File: src/rtl/rgb2grey_frame_ctrl.sv
// Frame sequencer for the FP16 RGB-to-grey converter: sizes the frame, feeds the external
// combinational converter and registers its grey result into a flagged one-stage output stream.
module rgb2grey_frame_ctrl #(
    parameter int W_BITS = 11,
    parameter int H_BITS = 11
) (
    input  logic              clk,
    input  logic              rst_n,
    input  logic              start,
    input  logic              abort,
    input  logic [W_BITS-1:0] cfg_width,
    input  logic [H_BITS-1:0] cfg_height,
    output logic              busy,
    output logic              done,
    output logic              err_cfg,
    input  logic              s_valid,
    output logic              s_ready,
    input  logic [47:0]       s_pixel,
    output logic [47:0]       conv_rgb,
    input  logic [15:0]       conv_grey,
    output logic              m_valid,
    input  logic              m_ready,
    output logic [15:0]       m_pixel,
    output logic              m_sol,
    output logic              m_eol,
    output logic              m_eof
);

    typedef enum logic [1:0] {IDLE, RUN, DRAIN} state_t;

    state_t            state_q, state_d;
    logic [W_BITS-1:0] width_q, width_d, col_q, col_d;
    logic [H_BITS-1:0] height_q, height_d, row_q, row_d;
    logic              done_q, done_d, err_cfg_q, err_cfg_d;
    logic              m_valid_q, m_valid_d, m_sol_q, m_sol_d;
    logic              m_eol_q, m_eol_d, m_eof_q, m_eof_d;
    logic [15:0]       m_pixel_q, m_pixel_d;
    logic              xfer, last_col, last_row;

    assign s_ready  = (state_q == RUN) && (!m_valid_q || m_ready);
    assign conv_rgb = (state_q == RUN) ? s_pixel : 48'h0;
    assign xfer     = s_valid && s_ready;
    assign last_col = (col_q == width_q - W_BITS'(1));
    assign last_row = (row_q == height_q - H_BITS'(1));

    assign busy    = (state_q != IDLE);
    assign done    = done_q;
    assign err_cfg = err_cfg_q;
    assign m_valid = m_valid_q;
    assign m_pixel = m_pixel_q;
    assign m_sol   = m_sol_q;
    assign m_eol   = m_eol_q;
    assign m_eof   = m_eof_q;

    always_comb begin
        state_d   = state_q;
        width_d   = width_q;
        height_d  = height_q;
        col_d     = col_q;
        row_d     = row_q;
        done_d    = 1'b0;
        err_cfg_d = 1'b0;
        m_valid_d = m_valid_q;
        m_pixel_d = m_pixel_q;
        m_sol_d   = m_sol_q;
        m_eol_d   = m_eol_q;
        m_eof_d   = m_eof_q;
        case (state_q)
            IDLE: begin
                // abort in IDLE masks a simultaneous start
                if (start && !abort) begin
                    if (cfg_width == '0 || cfg_height == '0) begin
                        err_cfg_d = 1'b1;
                    end else begin
                        width_d  = cfg_width;
                        height_d = cfg_height;
                        col_d    = '0;
                        row_d    = '0;
                        state_d  = RUN;
                    end
                end
            end
            RUN: begin
                if (xfer) begin
                    m_pixel_d = conv_grey;
                    m_valid_d = 1'b1;
                    m_sol_d   = (col_q == '0);
                    m_eol_d   = last_col;
                    m_eof_d   = last_col && last_row;
                    if (last_col) begin
                        col_d = '0;
                        if (last_row) begin
                            row_d   = '0;
                            state_d = DRAIN;
                        end else begin
                            row_d = row_q + H_BITS'(1);
                        end
                    end else begin
                        col_d = col_q + W_BITS'(1);
                    end
                end else if (m_valid_q && m_ready) begin
                    m_valid_d = 1'b0;
                end
            end
            DRAIN: begin
                if (!m_valid_q || m_ready) begin
                    m_valid_d = 1'b0;
                    done_d    = 1'b1;
                    state_d   = IDLE;
                end
            end
            default: state_d = IDLE;
        endcase
        // abort drops any pending beat and never reports done
        if (abort && state_q != IDLE) begin
            state_d   = IDLE;
            m_valid_d = 1'b0;
            m_sol_d   = 1'b0;
            m_eol_d   = 1'b0;
            m_eof_d   = 1'b0;
            col_d     = '0;
            row_d     = '0;
            done_d    = 1'b0;
        end
    end

    always_ff @(posedge clk or negedge rst_n) begin
        if (!rst_n) begin
            state_q   <= IDLE;
            width_q   <= '0;
            height_q  <= '0;
            col_q     <= '0;
            row_q     <= '0;
            done_q    <= 1'b0;
            err_cfg_q <= 1'b0;
            m_valid_q <= 1'b0;
            m_pixel_q <= '0;
            m_sol_q   <= 1'b0;
            m_eol_q   <= 1'b0;
            m_eof_q   <= 1'b0;
        end else begin
            state_q   <= state_d;
            width_q   <= width_d;
            height_q  <= height_d;
            col_q     <= col_d;
            row_q     <= row_d;
            done_q    <= done_d;
            err_cfg_q <= err_cfg_d;
            m_valid_q <= m_valid_d;
            m_pixel_q <= m_pixel_d;
            m_sol_q   <= m_sol_d;
            m_eol_q   <= m_eol_d;
            m_eof_q   <= m_eof_d;
        end
    end

endmodule

File: config.mk
export PLATFORM = asap7
export DESIGN_NAME = rgb2grey_frame_ctrl
export DESIGN_NICKNAME = d
export VERILOG_FILES = /design/src/rtl/rgb2grey_frame_ctrl.sv
export SDC_FILE = /design/constraint.sdc
export NUM_CORES = 1
export LEC_CHECK = 0
export ABC_AREA = 1
export BUFFER_PORTS_ARGS = -buffer_cell BUFx4_ASAP7_75t_R
export CORE_MARGIN = 1
export CORE_UTILIZATION = 55
export CORNER = TC
export DETAILED_ROUTE_END_ITERATION = 16
export HOLD_SLACK_MARGIN = 8.0
export PLACE_DENSITY = 0.82
export SETUP_SLACK_MARGIN = 40.0
export SLEW_MARGIN = 40
export SYNTH_ARGS = -nofsm -noshare
export SYNTH_HDL_FRONTEND = slang
export SYNTH_SLANG_ARGS = --single-unit
File: constraint.sdc
# times in ps, capacitances in fF
create_clock -name clk -period 810 [get_ports clk]
set_input_delay 0 -clock clk [delete_from_list [all_inputs] [get_ports clk]]
set_output_delay 0 -clock clk [all_outputs]
set_load 5 [all_outputs]
==> impl_metrics.toml, run 1 <==
[worst_hold_path]
min_to = "err_cfg"
min-delay-start = "abort"
hold_path.class = "primary input to flop"
worstHoldPathCells = 5

[floorplan]
num_rows = 41
coreArea_um2 = 125
fp.dieW_um = 13.4
io_pins = 164
initial_core_util = 0.568
dieArea_um2 = 178
die_h_um = 13.4

[pwr]
power_mw = 0.740
p_per_area_nw_per_um2 = 7250
p_switching_mw = 0.343
irDropWorstVdd_mv = 6.23
swShare = 0.464
clkPwrFrac = 0.101
internal_power_mw = 0.397
power.leakage_nw = 79.6
p_seq_frac = 0.237
power_frac_comb = 0.661

[worst_setup_path]
worstPathRequired_ps = 853
regToRegStartpoint = "state_q[0]"
arrival_ps = 565
path_max_fanout = 53
reg2reg_slack_ps = 288
reg2reg_to = "col_q[7]"
path_class = "flop to flop"
end_kind = "flop"
cp-start-kind = "flop"
reg2reg_depth = 9

[routing]
vias = 6055
drt_wl_total_mm = 1.75
first_pass_iters = 4
drc = 0
postRouteAntennaNets = 0
drt_iter0_markers = 91
wl_per_cell_um = 1.78
vias_per_cell = 6.18

[grt]
m3_usage = 0.252
grt_max_degree = 69
grt_pass1_wl_mm = 2.80
grt_use_m2 = 0.275
grt_overflow = 0
grt_pass1_vias = 5705
grt_usage = 0.121
grt-busiest-layer = "M2"
grt_use_m4 = 0.0378

[synth]
synth_area_um2 = 71.0
postSynthCellCount = 552
synth_seq_area_share = 0.363
yosys_warnings = 1
synth.avg_cell_area_um2 = 0.129
ys.flop_type = "DFFASRHQNx1"
synth-seq-cells = 68
ys_async_sr_fraction = 1.00
yosysUniqueCellTypes = 30

[cells_and_area]
antenna_cells = 0
stdcell_count = 980
area_growth_pct = 43.7
drive_gt1_frac = 0.418
final_cell_mix = "172 x BUFx4, 124 x BUFx2, 68 x DFFASRHQNx1, 68 x TIEHIx1"
final_area_um2 = 102
fin_util = 0.816
final_common_cell = "BUFx4"
finalNetCount = 985

[timing]
setup_violations = 0
slew_headroom = 0.449
rsz0062_at_grt = "no"
drv_slew = 0
worst_slack_ps = 288
hold_viol = 0
fin_tns_setup_ps = 0
fin_crit_sh = 0.644
finClkSkew_ps = 3.91
min_period_ps = 522
fmax_mhz = 1920
tightest_slew_ps = 176
whs_ps = 10.5

[placed_design]
gp_congestion = 0.569
numPortBuffers = 163
hpwl_mm = 1.27
dp_slack_ps = 297
dp.cells = 839
place_area_um2 = 90.9

[clocking]
ctsRootBufferMaster = "BUFx4"
postCtsSetupBuffers = 0
cts_tree = "done"
clk_pin_slew_ps = 23
clk_path_buf_depth = 2
cts_buffers = 9
clk_latency_ps = 63
htree_levels = 3
cts.sinks = 68

[status]
status = "completed"

[flow_run]
maxCapViolations = 0
==> power by group through the flow <==
stage / Clock (mW) / Combinational, mW / Sequential, mW
after global routing: 0.0789 / 0.509 / 0.178
after detailed placement: 0 / 0.447 / 0.177
after CTS: 0.0753 / 0.486 / 0.175
after global placement: 0 / 0.442 / 0.176
after floorplan: 0 / 0.374 / 0.162
final: 0.0749 / 0.489 / 0.176
==> critical path, stage by stage, from the launching register on <==
cell and delay, ps:
DFFASRHQNx1 71, INVx2 85, AND3x1 64, INVx1 21, OA21x2 31, NAND3x1 57, INVx3 32, NAND2x2 75
INVx2 38, NOR3x1 18
==> flip-flops by register name, indices dropped and copies added (netlist names) <==
signal / flops
m_valid: 1
col_q: 11
m_eol: 1
state_q: 2
row_q: 11
height_q: 11
m_eof: 1
err_cfg: 1
width_q: 11
m_pixel: 16
m_sol: 1
done: 1
==> per-layer routing <==
layer / vias to the layer above / share of wire / wire (um)
M1: 2383 / - / -
M2: 3198 / 0.36 / 630
M3: 425 / 0.49 / 862
M4: 49 / 0.12 / 213
M5: 0 / 0.024 / 42
M6: 0 / 0 / 0
M7: - / 0 / 0
==> worst max-delay path by stage <==
stage,startpoint,slack (ps),cells past startpoint,end
4_1_cts,state_q[0],297,9,col_q[7]
5_1_grt,state_q[0],270,9,col_q[7]
3_3_place_gp,state_q[0],308,9,col_q[7]
6_report,state_q[0],288,9,col_q[7]
2_1_floorplan,height_q[1],428,12,row_q[0]
3_5_place_dp,state_q[0],297,9,col_q[7]
==> synthesized netlist by cell type, types with 11 or more instances <==
| cell | instances | area (um^2) |
|---|---|---|
| AND2x2 | 11 | 0.962 |
| AND3x1 | 65 | 5.69 |
| AO21x1 | 51 | 4.46 |
| AOI21x1 | 12 | 1.40 |
| BUFx2 | 21 | 1.53 |
| DFFASRHQNx1 | 68 | 25.8 |
| INVx1 | 66 | 2.89 |
| NAND2x1 | 63 | 5.51 |
| NAND3x1 | 11 | 1.76 |
| NOR2x1 | 66 | 5.77 |
| NOR3x1 | 12 | 1.92 |
| OAI21x1 | 27 | 3.15 |
| XOR2x2 | 28 | 4.49 |
==> cells by family (layout without fill, tap and decap cells) <==
family | Yosys count | count (layout) | share of synthesized area
DFF | 68 | 68 | 0.363
buffers and inverters | 99 | 378 | 0.0768
other | 1 | 68 | 0.000616
xor gates and xnor gates | 35 | 35 | 0.0791
AOI/OAI and AO/OA | 97 | 97 | 0.139
and+or+nand+nor | 252 | 252 | 0.341
==> area by class of cell <==
| type | count | area [um^2] |
|---|---|---|
| multi-input combinational | 384 | 39.7 |
| timing repair buffer | 291 | 26.1 |
| sequential | 68 | 25.8 |
| fill | 567 | 22.9 |
| inverter | 71 | 3.19 |
| tie | 68 | 2.97 |
| tap | 82 | 2.39 |
| clock buffer | 12 | 1.50 |
| clock inverter | 4 | 0.350 |
==> timing repair <==
| item | 4_1_cts | 5_1_grt |
|---|---|---|
| endpoints found under the setup margin | 0 | 0 |
| endpoints found under the hold margin | 110 | 2 |
| hold buffers | 124 | 1 |
No activity file was read; power rests on OpenSTA's default activity.
==> run 2, diff against run 1 <==
- CORE_UTILIZATION: 55 -> 54
- PLACE_DENSITY: 0.82 -> 0.81
- clock period: 810 -> 530 ps (I/O delays scaled with it)
==> run 2 against run 1 <==
Compared with the run above: wire length increased by 1.6%; sequential power grew 52%; power up 52%; via count grew 0.63%; largest cell class unchanged; largest power group unchanged; register-to-register slack got worse by 220 ps; non-clock buffer count up 1.
==> impl_metrics.toml, run 2 (synthesized netlist as in run 1, its figures left out) <==
[worst_setup_path]
arrival_ps = 502
cp-start-kind = "flop"
worstPathRequired_ps = 574
reg2reg_depth = 11
path_class = "flop to flop"
reg2reg_slack_ps = 72
regToRegStartpoint = "state_q[0]"
end_kind = "flop"
path_max_fanout = 52
reg2reg_to = "row_q[8]"

[grt]
grt_pass1_vias = 5804
grt_max_degree = 69
grt_overflow = 0
grt_usage = 0.122
grt_pass1_wl_mm = 2.85

[clocking]
clk_latency_ps = 64
cts.sinks = 68
cts_buffers = 9
clk_pin_slew_ps = 25
clk_path_buf_depth = 2
cts_tree = "done"
ctsRootBufferMaster = "BUFx4"
htree_levels = 3

[routing]
wl_per_cell_um = 1.81
drt_iter0_markers = 123
postRouteAntennaNets = 0
first_pass_iters = 4
drt_wl_total_mm = 1.78
drc = 0
vias_per_cell = 6.20
vias = 6093

[timing]
tightest_slew_ps = 148
fin_tns_setup_ps = 0
fmax_mhz = 2180
min_period_ps = 458
fin_crit_sh = 0.865
hold_viol = 0
setup_violations = 0
rsz0062_at_grt = "no"
finClkSkew_ps = 4.48
drv_slew = 0
slew_headroom = 0.539

[floorplan]
num_rows = 42
io_pins = 164
initial_core_util = 0.549
fp.dieW_um = 13.5
die_h_um = 13.5
dieArea_um2 = 181
coreArea_um2 = 129

[cells_and_area]
multiInputGateArea_um2 = 39.7
area_growth_pct = 43.5
fill_cells = 636
antenna_cells = 0
drive_gt1_frac = 0.418
final_common_cell = "BUFx4"
final_cell_mix = "172 x BUFx4, 123 x BUFx2, 68 x DFFASRHQNx1, 68 x TIEHIx1"
finalNetCount = 986
stdcell_count = 983
final_area_um2 = 102
seq_area_um2 = 25.8
largest_register_ff_count = 16

[placed_design]
hpwl_mm = 1.27
dp.cells = 843
numPortBuffers = 163
gp_congestion = 0.606
place_area_um2 = 91.2

[flow_run]
maxCapViolations = 0

[pwr]
clkPwrFrac = 0.089
power.leakage_nw = 79.2
p_per_area_nw_per_um2 = 11000
internal_power_mw = 0.589
swShare = 0.474
p_seq_frac = 0.239
power_frac_comb = 0.671
p_switching_mw = 0.532
power_mw = 1.12
irDropWorstVdd_mv = 3.93

[status]
status = "completed"

[worst_hold_path]
hold_path.class = "primary input to asynchronous set/reset pin"
## run 2: cell types whose count changed in the layout (fill, tap and decap cells not counted), sizes merged
cell / delta
INV: +3
BUF: -2
## run 2: final cells by class
class | instances | share of cell area
tap | 84 | 0.0241
clock buffer | 9 | 0.00902
tie | 68 | 0.0292
multi-input combinational | 384 | 0.390
timing repair buffer | 292 | 0.257
sequential | 68 | 0.253
inverter | 71 | 0.0314
clock inverter | 7 | 0.00616
## run 2: metal layers
layer	vias to the layer above	track usage	wire length, um
M5	2	0.0225	43
M1	2385	-	-
M7	-	0	0
M4	51	0.0351	209
M6	0	0	0
M2	3229	0.271	640
M3	426	0.263	883
## run 2: repair_timing
action / CTS / global route
setup buffers: 0 / 0
hold endpoints to repair: 110 / 0
endpoints found under the setup margin: 0 / 0
hold buffers: 124 / 0
## run 2: how the worst max path moves through the flow
stage                end         from
2_1_floorplan   row_q[0]  height_q[1]
3_3_place_gp   row_q[10]   state_q[0]
3_5_place_dp    row_q[5]   state_q[0]
4_1_cts         row_q[5]   state_q[0]
5_1_grt         row_q[4]   state_q[0]
6_report        row_q[8]   state_q[0]
## run 2: critical path, stage by stage, from the launching register on
cell	delay, ps
DFFASRHQNx1	68
INVx2	12
BUFx3	54
AND2x2	43
AND3x1	20
OA21x2	27
NAND3x1	57
INVx3	32
NAND2x2	33
BUFx3	53
NAND2x1	20
OAI21x1	11
## run 2: power groups by stage
stage          logic [mW]  registers [mW]  clock network [mW]
2_1_floorplan       0.571           0.248                   0
4_1_cts             0.745           0.267               0.100
5_1_grt             0.781           0.273               0.106
6_report            0.752           0.268               0.100
3_3_place_gp        0.678           0.270                   0
3_5_place_dp        0.686           0.271                   0
## run 2: per-stage QoR
| stage | worst slack, ps | utilization | hold WS, ps |
|---|---|---|---|
| floorplan | 148 | - | -21.2 |
| global placement | 81.6 | 0.705 | 32.7 |
| detailed placement | 73.8 | 0.705 | 32.8 |
| CTS | 74.3 | 0.788 | 10.3 |
| global route | 52.7 | 0.788 | 9.75 |
| finish | 71.7 | 0.788 | 8.17 |
==> run 3, diff against run 2 <==
- CORE_UTILIZATION: 54 -> 40
- PLACE_DENSITY: 0.81 -> 0.63
==> run 3 against run 2 <==
Compared with the run above: clock power up 17%; global-route usage down 3.2 points; cell area up 1.1%; wire length down 4.8%; first-iteration DRC count down 31%; hold slack worse by 3.4 ps; sequential share of layout area down 0.27 points; count of clock-buffer cells in the layout up 4; setup slack better by 6.0 ps; clock skew down 0.32 ps; utilization down 20 points; fmax up 1.3%; critical path type unchanged; largest power group unchanged.
==> impl_metrics.toml, run 3 (synthesized netlist as in run 1, its figures left out) <==
[clocking]
postCtsSetupBuffers = 0
clk_path_buf_depth = 2
cts.sinks = 68
cts_buffers = 9
ctsHoldBuffers = 124
cts_tree = "done"
clk_latency_ps = 63
ctsRootBufferMaster = "BUFx4"
htree_levels = 3
clk_pin_slew_ps = 23

[floorplan]
io_pins = 164
coreArea_um2 = 176
initial_core_util = 0.404
dieArea_um2 = 235
num_rows = 49
fp.dieW_um = 15.3
die_h_um = 15.3

[timing]
slew_headroom = 0.552
tightest_slew_ps = 143
fmax_mhz = 2210
hold_viol = 0
drv_slew = 0
whs_ps = 4.74
finClkSkew_ps = 4.16
fin_crit_sh = 0.853
fin_tns_setup_ps = 0
min_period_ps = 452
setup_violations = 0
rsz0062_at_grt = "no"
worst_slack_ps = 77.8

[routing]
drt_wl_total_mm = 1.69
postRouteAntennaNets = 0
vias_per_cell = 5.90
wl_per_cell_um = 1.69
drt_iter0_markers = 85
drc = 0
vias = 5885
first_pass_iters = 3

[grt]
grt_usage = 0.0902
grt_max_degree = 69
m3_usage = 0.179
grt_use_m4 = 0.0252
grt_pass1_vias = 5707
grt-busiest-layer = "M2"
grt_pass1_wl_mm = 2.74
grt_use_m2 = 0.213
grt_overflow = 0

[cells_and_area]
largest_register_ff_count = 16
finalNetCount = 988
multiInputGateArea_um2 = 39.7
antenna_cells = 0
final_common_cell = "BUFx4"
stdcell_count = 998
drive_gt1_frac = 0.419
final_cell_mix = "172 x BUFx4, 123 x BUFx2, 68 x DFFASRHQNx1, 68 x TIEHIx1"
area_growth_pct = 45.0
fill_cells = 941
seq_area_um2 = 25.8

[worst_setup_path]
reg2reg_to = "row_q[8]"
regToRegStartpoint = "width_q[1]"
end_kind = "flop"
worstPathRequired_ps = 573
reg2reg_depth = 12
cp-start-kind = "flop"
path_max_fanout = 20
reg2reg_slack_ps = 78
path_class = "flop to flop"
arrival_ps = 495

[status]
status = "completed"

[placed_design]
gp_congestion = 0.538
numPortBuffers = 163
dp.cells = 859
dp_slack_ps = 82.0
hpwl_mm = 1.28

[pwr]
power.leakage_nw = 80.6
irDropWorstVdd_mv = 2.75
p_per_area_nw_per_um2 = 11000

[worst_hold_path]
hold_path.class = "primary input to asynchronous set/reset pin"

[flow_run]
maxCapViolations = 0
[run 3: through the flow]
step | instance area, um^2 | utilization | total power, mW
2_1_floorplan | 73.9 | - | 0.819
3_3_place_gp | 91.6 | 0.521 | 0.951
3_5_place_dp | 91.9 | 0.523 | 0.960
4_1_cts | 103 | 0.586 | 1.13
5_1_grt | 103 | 0.586 | 1.18
6_report | 103 | 0.586 | 1.13
[run 3: layout make-up]
type	instances	share of cell area
Tie cell	68	0.0289
Inverter	71	0.0310
Clock buffer	13	0.0166
Sequential cell	68	0.250
Multi-Input combinational cell	384	0.386
Timing Repair Buffer	294	0.258
Clock inverter	2	0.00156
Tap cell	98	0.0278
[run 3: worst max path at each step]
stage	start	end	slack, ps	cells after the start
6_report	width_q[1]	row_q[8]	78	12
4_1_cts	width_q[0]	row_q[8]	82	12
3_5_place_dp	width_q[0]	row_q[4]	82	12
3_3_place_gp	width_q[0]	row_q[8]	89	12
5_1_grt	width_q[0]	row_q[5]	61	12
2_1_floorplan	height_q[1]	row_q[0]	148	12
[run 3: critical path, cell delays in order, from the launching register on]
cell and delay (ps):
DFFASRHQNx1 95, NAND2x2 34, NOR2x2 37, NAND2x2 23, XNOR2x2 39, NAND2x1 12, AOI21x1 15, NAND2x1 17
OAI21x1 28, NAND2x2 34, BUFx3 51, NAND2x1 21, OAI21x1 11
[run 3: power breakdown]
part	internal, mW	total [mW]	switching [mW]
registers	0.199	0.268	0.0695
logic	0.355	0.747	0.392
clock network	0.0619	0.117	0.0547
total	0.616	1.13	0.516
[run 3: metal layers]
metal	wire length (um)	part of all wire
M5	48	0.028
M2	672	0.40
M4	183	0.11
M7	0	0
M3	784	0.46
M6	0	0
